===== config.mk =====
export PLATFORM = ihp-sg13g2
export DESIGN_NAME = rs_dispatch_unit
export DESIGN_NICKNAME = d
export VERILOG_FILES = /design/src/rtl/leg_pkg.sv /design/src/rtl/dispatch_fifo.sv /design/src/rtl/rs_dispatch_unit.sv
export SDC_FILE = /design/constraint.sdc
export NUM_CORES = 1
export LEC_CHECK = 0
export ABC_AREA = 1
export CAP_MARGIN = 40
export CORE_MARGIN = 35
export CORE_UTILIZATION = 45
export DETAILED_ROUTE_END_ITERATION = 8
export DONT_BUFFER_PORTS = 1
export GPL_TIMING_DRIVEN = 0
export PLACE_DENSITY_LB_ADDON = 0.12
export SYNTH_ARGS = -nofsm -noshare
export SYNTH_HDL_FRONTEND = slang
export SYNTH_HIERARCHICAL = 1
export SYNTH_SLANG_ARGS = --single-unit
export TNS_END_PERCENT = 50

===== constraint.sdc =====
create_clock -name clk -period 2.5 [get_ports clk]
set_clock_uncertainty 0.2 [all_clocks]
set_input_delay 0 -clock clk [delete_from_list [all_inputs] [get_ports clk]]
set_output_delay 0 -clock clk [all_outputs]
set_load 0.02 [all_outputs]

===== src/rtl/leg_pkg.sv =====
// Shared types for the decode-to-reservation-station path: the decoded
// instruction bundle and the station codes it can carry.
package leg_pkg;

  localparam int RS_W = 4;

  // Station codes; the field stays a plain vector so unknown codes can be carried.
  typedef enum logic [RS_W-1:0] {
    RS_NONE   = 4'd0,
    RS_ALU    = 4'd1,
    RS_MULDIV = 4'd2,
    RS_BRANCH = 4'd3,
    RS_LSU    = 4'd4
  } rs_station_e;

  typedef struct packed {
    logic [5:0]      operation;
    logic [4:0]      register_target;
    logic [4:0]      register_1;
    logic [4:0]      register_2;
    logic [15:0]     immediate;
    logic [RS_W-1:0] rs_station;
    logic [5:0]      alu_fn;
    logic            has_register_1;
    logic            has_register_2;
    logic            has_target;
  } dec_instr_t;

endpackage


===== src/rtl/dispatch_fifo.sv =====
// In-order instruction buffer: synchronous FIFO with occupancy count and a
// synchronous flush that empties it and discards any same-cycle write.
module dispatch_fifo #(
  parameter  int DATA_W = 50,
  parameter  int DEPTH  = 4,
  localparam int AW     = $clog2(DEPTH),
  localparam int CNT_W  = $clog2(DEPTH + 1)
) (
  input  logic              clk,
  input  logic              rst,
  input  logic              flush,
  input  logic              wr_en,
  input  logic [DATA_W-1:0] wr_data,
  input  logic              rd_en,
  output logic [DATA_W-1:0] rd_data,
  output logic [CNT_W-1:0]  count,
  output logic              full,
  output logic              empty
);

  logic [DATA_W-1:0] mem [DEPTH];
  logic [AW-1:0]     wr_ptr;
  logic [AW-1:0]     rd_ptr;
  logic              push;
  logic              pop;

  assign full    = (count == CNT_W'(DEPTH));
  assign empty   = (count == '0);
  assign push    = wr_en && !full && !flush;
  assign pop     = rd_en && !empty && !flush;
  assign rd_data = mem[rd_ptr];

  // Entry storage holds data only, so it carries no reset.
  always_ff @(posedge clk) begin
    if (push) mem[wr_ptr] <= wr_data;
  end

  // Pointers wrap naturally at DEPTH (power of two); count tracks occupancy.
  always_ff @(posedge clk or posedge rst) begin
    if (rst) begin
      wr_ptr <= '0;
      rd_ptr <= '0;
      count  <= '0;
    end else if (flush) begin
      wr_ptr <= '0;
      rd_ptr <= '0;
      count  <= '0;
    end else begin
      if (push) wr_ptr <= wr_ptr + AW'(1);
      if (pop)  rd_ptr <= rd_ptr + AW'(1);
      count <= count + CNT_W'(push) - CNT_W'(pop);
    end
  end

endmodule


===== src/rtl/rs_dispatch_unit.sv =====
// Dispatch stage: buffers decoded instructions in order and issues the head
// to its reservation station when that station has a free-slot credit.
// Unknown station codes are dropped from the head with a one-cycle flag.
module rs_dispatch_unit
  import leg_pkg::*;
#(
  parameter  int NUM_RS   = 4,
  parameter  int RS_DEPTH = 4,
  parameter  int Q_DEPTH  = 4,
  localparam int CW       = $clog2(RS_DEPTH + 1)
) (
  input  logic                 clk,
  input  logic                 rst,
  input  logic                 flush,
  input  logic                 in_valid,
  output logic                 in_ready,
  input  dec_instr_t           in_instr,
  output logic [NUM_RS-1:0]    disp_valid,
  output dec_instr_t           disp_instr,
  input  logic [NUM_RS-1:0]    rs_free,
  output logic                 illegal,
  output logic [NUM_RS*CW-1:0] credits
);

  localparam int QCW = $clog2(Q_DEPTH + 1);

  dec_instr_t         head;
  logic [QCW-1:0]     fifo_count;
  logic               fifo_full;
  logic               fifo_empty;
  logic               head_avail;
  logic               pop;
  logic [NUM_RS-1:0]  station_sel;
  logic [NUM_RS-1:0]  issue_vec;
  logic [CW-1:0]      credit [NUM_RS];

  // Free/issue update with saturation at RS_DEPTH; underflow cannot occur
  // because an issue requires a non-zero registered credit.
  function automatic logic [CW-1:0] credit_update(input logic [CW-1:0] cur,
                                                  input logic          freed,
                                                  input logic          taken);
    logic [CW:0] sum;
    sum = {1'b0, cur} + (CW+1)'(freed) - (CW+1)'(taken);
    if (sum > (CW+1)'(RS_DEPTH)) return CW'(RS_DEPTH);
    return sum[CW-1:0];
  endfunction

  dispatch_fifo #(
    .DATA_W ($bits(dec_instr_t)),
    .DEPTH  (Q_DEPTH)
  ) u_fifo (
    .clk     (clk),
    .rst     (rst),
    .flush   (flush),
    .wr_en   (in_valid),
    .wr_data (in_instr),
    .rd_en   (pop),
    .rd_data (head),
    .count   (fifo_count),
    .full    (fifo_full),
    .empty   (fifo_empty)
  );

  // A flush cycle suppresses issue and drop so nothing leaves the buffer.
  assign head_avail = !fifo_empty && !flush;
  assign in_ready   = !fifo_full;
  assign disp_instr = fifo_empty ? '0 : head;

  // One-hot decode of the head's station code; codes outside 1..NUM_RS select nothing.
  always_comb begin
    station_sel = '0;
    for (int k = 0; k < NUM_RS; k++) begin
      station_sel[k] = (head.rs_station == RS_W'(k + 1));
    end
  end

  // Issue the head only to a selected station holding at least one credit.
  always_comb begin
    issue_vec = '0;
    for (int k = 0; k < NUM_RS; k++) begin
      issue_vec[k] = head_avail && station_sel[k] && (credit[k] != '0);
    end
  end

  assign disp_valid = issue_vec;
  assign illegal    = head_avail && !(|station_sel);
  assign pop        = (|issue_vec) || illegal;

  // Per-station credit counters; a flush leaves them alone since slots return via rs_free.
  always_ff @(posedge clk or posedge rst) begin
    if (rst) begin
      for (int k = 0; k < NUM_RS; k++) credit[k] <= CW'(RS_DEPTH);
    end else begin
      for (int k = 0; k < NUM_RS; k++) begin
        credit[k] <= credit_update(credit[k], rs_free[k], issue_vec[k]);
      end
    end
  end

  // Pack the counters for the debug port, station 1 in the low bits.
  always_comb begin
    credits = '0;
    for (int k = 0; k < NUM_RS; k++) credits[k*CW +: CW] = credit[k];
  end

  // Catch a station returning a slot it never received, and buffer overrun.
  always @(posedge clk) begin
    if (!rst) begin
      for (int k = 0; k < NUM_RS; k++) begin
        assert (!(rs_free[k] && !issue_vec[k] && credit[k] == CW'(RS_DEPTH)));
      end
      assert (fifo_count <= QCW'(Q_DEPTH));
    end
  end

endmodule


==> results.txt <==
- Status: finished, final reports clean
* Wire length on Metal4: 952 µm
- The first TritonRoute pass finished after 5 iterations.
- During tapcell insertion the tool placed 0 well taps.
- For this run the aggregate overflow at the end of global routing stands at 0.
* Standby leakage power: 1280 nW
- Area of the mapped netlist: 19700 µm²
- For this design, the sink count on the clock tree is 219.
- Clock tree root buffer cell: sg13g2_buf_8
* Buffers from clock root to sink, at most: 3
- Wire length of the first global-routing pass: 70100 µm
* HPWL reported at the end of detailed placement: around 36000 µm
- Average cell area after synthesis: 16.0 µm²
- Std-Cell Rows: 54
- In this run, synthesis produced a sequential element count of 219.
- Critical Path Source Type: register
* Source-to-sink clock delay at the later pin of the worst-skew pair: roughly 0.3 ns
* Slew of the pin with the lowest slew margin: 0.423 ns
- Worst hold margin: ~0.048 ns
* Number of standard cells after synthesis: 1227
- Post-synthesis cell type count: 29
- Total DRC errors in the routed layout: 0
- Via Count: 9202
- Length of routed wiring on Metal2: between 20000 and 25000 µm
- Cell depth of the worst flop-to-flop path: 17
- For the worst setup path, the data required time is ~2.5 ns.
- The largest total area in the synthesized netlist belongs to sg13g2_dfrbpq_1.
* Number of port buffers: 0
* Shortest period the worst path allows: 2.45 ns
- In the final design database the tool counted approximately 1700 nets.
- Category of the most critical setup path: reg -> reg
- Die boundary width: 279 µm
* Unrepaired setup endpoints after global routing: yes
* Max-fanout violation count: 0
* Maximum clock frequency: 0.409 GHz
* Number of buffers and inverters on the critical path: 6
- Flop2flop setup slack: between 0.05 and 0.06 ns
- Post-route non-filler standard cell count: 1634
- Cells on Worst Hold Path: 4
- At the end of the flow the core is filled with cells to 0.579.
- Crit path largest cell delay: about 0.31 ns
- In the final layout, the multi-input gates occupy 7120 µm².
* Cell breakdown of the critical path: inv_1 > buf_2 > buf_8 > nand2_1 > a22oi_1 > nand4_1 > nor3_2 > nor2_2 > nand3_1 > inv_1 > a21oi_2 > nand3_1 > xnor2_1 > buf_1 > buf_1 > o21ai_1 > nor2b_1
- Entering global routing, the biggest net connects 9 pins.
* Final hold viol count: 0
- Endpoint of the worst hold path: credits[9]
- After detailed placement, the design holds a cell count of around 1500.
* Mean routed wirelength per cell: 29.2 µm
- Gate family responsible for the most delay along the worst path: simple AND/OR/NAND/NOR gates
- Registers take 10700 µm².
- The initial antenna violation count was 0.
* Capture point of the worst reg-to-reg path: u_fifo/count[1]
* Top cells by area in the synthesized netlist: sg13g2_dfrbpq_1 (54%), sg13g2_nand2_1 (12%), sg13g2_o21ai_1 (9.4%)
- Worst rel slew slack: 0.831
- Placeable core region: between 40000 and 50000 µm²
* Via count of the first global-routing pass: 9519
* Peak VDD IR: 0.0285 V
- Clock-pin slew on the worst setup and hold paths: 0.03 ns
- In this run the power density over the cells is about 500 nW/µm².
- The worst register-to-register path begins at u_fifo/rd_ptr[0].
- Total Routed Length: 47700 µm
- Number of DRC markers in iteration 0: 495
- Top-level port count: between 100 and 150
- The die covers 77900 µm².
- Of the synthesized area, sequential elements account for 0.545.
- Critical Path AT: approximately 2.4 ns
- Highest fanout seen on the critical path: 8
- TritonCTS built the clock tree.
- The worst setup path is captured at a register.
- In this run the vertical extent of the chip is 279 µm.
- Remaining antenna violation count: 0
- Worst hold path type: in -> reg
- Before CTS, the worst setup slack after placement is -0.621 ns.
- Proportion of netlist area held by the largest area contributor: 0.545
- Fill cell instance count of the final layout: 2328
* Synth warnings: 4
- The area growth from synthesis to layout is 25.3%.
- The largest individual stage delay along the critical path comes from the cell sg13g2_nor3_2.
* Hold path startpoint: rs_free[3]
- The total count of max-transition violations in the final report was 0.
- Total of endpoints with negative setup slack in the final report: 0
- Final Cycle Share: 0.979
- In the final layout, the share of cells above drive strength 1 is 0.0857.
- Clock buffers created by TritonCTS: 33
- Metal3 Wirelength: ~22000 µm
- The number of antenna diodes in the final layout is 0.
- Global placer's final weighted congestion: 0.515
- All-layer global routing usage: 0.0786
- Detail-routed via count per cell: roughly 5.6
* Max cap viols: 0
* H-tree lvl count: 2
- Smallest setup slack after layout: 0.0523 ns
- Initial standard-cell utilization of the core: 0.462
-- cells in the final DEF, fill, tap and decap left out, types with 10 or more instances in the layout --
cell type             instances
sg13g2_buf_16                32
sg13g2_o21ai_1              204
sg13g2_tiehi                200
sg13g2_buf_1                137
sg13g2_dfrbpq_1             217
sg13g2_nand3_1               17
sg13g2_nor2_1                19
sg13g2_dlygate4sd3_1         59
sg13g2_a21oi_1              106
sg13g2_nor2b_1               50
sg13g2_inv_1                 84
sg13g2_xnor2_1               10
sg13g2_nand2_1              327
sg13g2_a22oi_1               50
sg13g2_buf_8                 52
-- power by group --
part | internal, mW | switching, mW
Combinational | 1.08 | 1.48
Clock | 1.82 | 1.02
Sequential | 6.57 | 0.488
-- Yosys cell counts (all sizes together) --
master	n
and3	1
nor4	1
o21ai	204
inv	96
buf	86
nand2b	3
nand4	2
nor3	10
nor2	28
dfrbpq	219
a22oi	50
nand3	17
a21oi	111
nor2b	52
tiehi	1
xnor2	10
nand2	334
xor2	2
-- metrics by stage --
stage	instance area, µm²	total power [mW]	TNS, ns
6_report	24700	12.5	0
5_1_grt	24700	13.0	-0.536
4_1_cts	24400	12.4	0
3_5_place_dp	21700	9.46	-3.48
3_3_place_gp	21100	9.30	-2.65
2_1_floorplan	21100	8.73	0
-- cell type report --
cell class / count / area share
sequential: 219 / 0.435
multi-input combinational: 825 / 0.289
timing repair buffer: 178 / 0.0810
tie: 200 / 0.0588
clock buffer: 34 / 0.0581
buffer: 82 / 0.0555
inverter: 96 / 0.0228
-- how the worst max path moves through the flow --
stage | end | slack (ns) | cells past startpoint | from
finish | u_fifo/count[1] | 0.05 | 17 | u_fifo/rd_ptr[0]
CTS | u_fifo/count[2] | 0.01 | 24 | u_fifo/rd_ptr[0]
global placement | u_fifo/count[2] | -0.66 | 19 | u_fifo/rd_ptr[1]
floorplan | u_fifo/count[2] | 0.13 | 20 | u_fifo/rd_ptr[0]
global route | u_fifo/count[2] | -0.19 | 19 | u_fifo/rd_ptr[1]
detailed placement | u_fifo/count[2] | -0.62 | 19 | u_fifo/rd_ptr[1]
-- repair_timing --
action / 4_1_cts / 5_1_grt
setup endpoints to repair: 17 / 4
cloned: 0 / 0
pin swaps: 16 / 18
setup buffers: 20 / 17
hold buffers: 59 / 0
hold endpoints to repair: 239 / 0
gates resized for setup: 33 / 21
-- registers in the layout, indices dropped and copies added, names as in the netlist --
register,flops
credits,12
u_fifo/count,3
u_fifo/mem,200
u_fifo/rd_ptr,2
u_fifo/wr_ptr,2
-- worst reg2reg max path, stage by stage, from the launching register on --
cell	delay [ns]
sg13g2_dfrbpq_2	0.20
sg13g2_inv_1	0.09
sg13g2_buf_2	0.12
sg13g2_buf_8	0.09
sg13g2_nand2_1	0.05
sg13g2_a22oi_1	0.16
sg13g2_nand4_1	0.21
sg13g2_nor3_2	0.31
sg13g2_nor2_2	0.10
sg13g2_nand3_1	0.08
sg13g2_inv_1	0.05
sg13g2_a21oi_2	0.07
sg13g2_nand3_1	0.17
sg13g2_xnor2_1	0.16
sg13g2_buf_1	0.09
sg13g2_buf_1	0.06
sg13g2_o21ai_1	0.08
sg13g2_nor2b_1	0.04
-- layer usage --
| metal | share of wire | GRT usage |
|---|---|---|
| Metal2 | 0.52 | 0.188 |
| Metal3 | 0.46 | 0.131 |
| Metal4 | 0.020 | 0.000330 |
| Metal5 | 0.0030 | 0.000709 |
-- cells by family after synthesis --
logic type / after synthesis / synth area share
AND/OR/NAND/NOR: 448 / 0.178
AO/OA/AOI/OAI: 365 / 0.173
flip-flops: 219 / 0.545
buffers and inverters: 182 / 0.0948
XOR/XNOR: 12 / 0.00885
other: 1 / 0.000369
No activity file was read; power rests on OpenSTA's default activity.
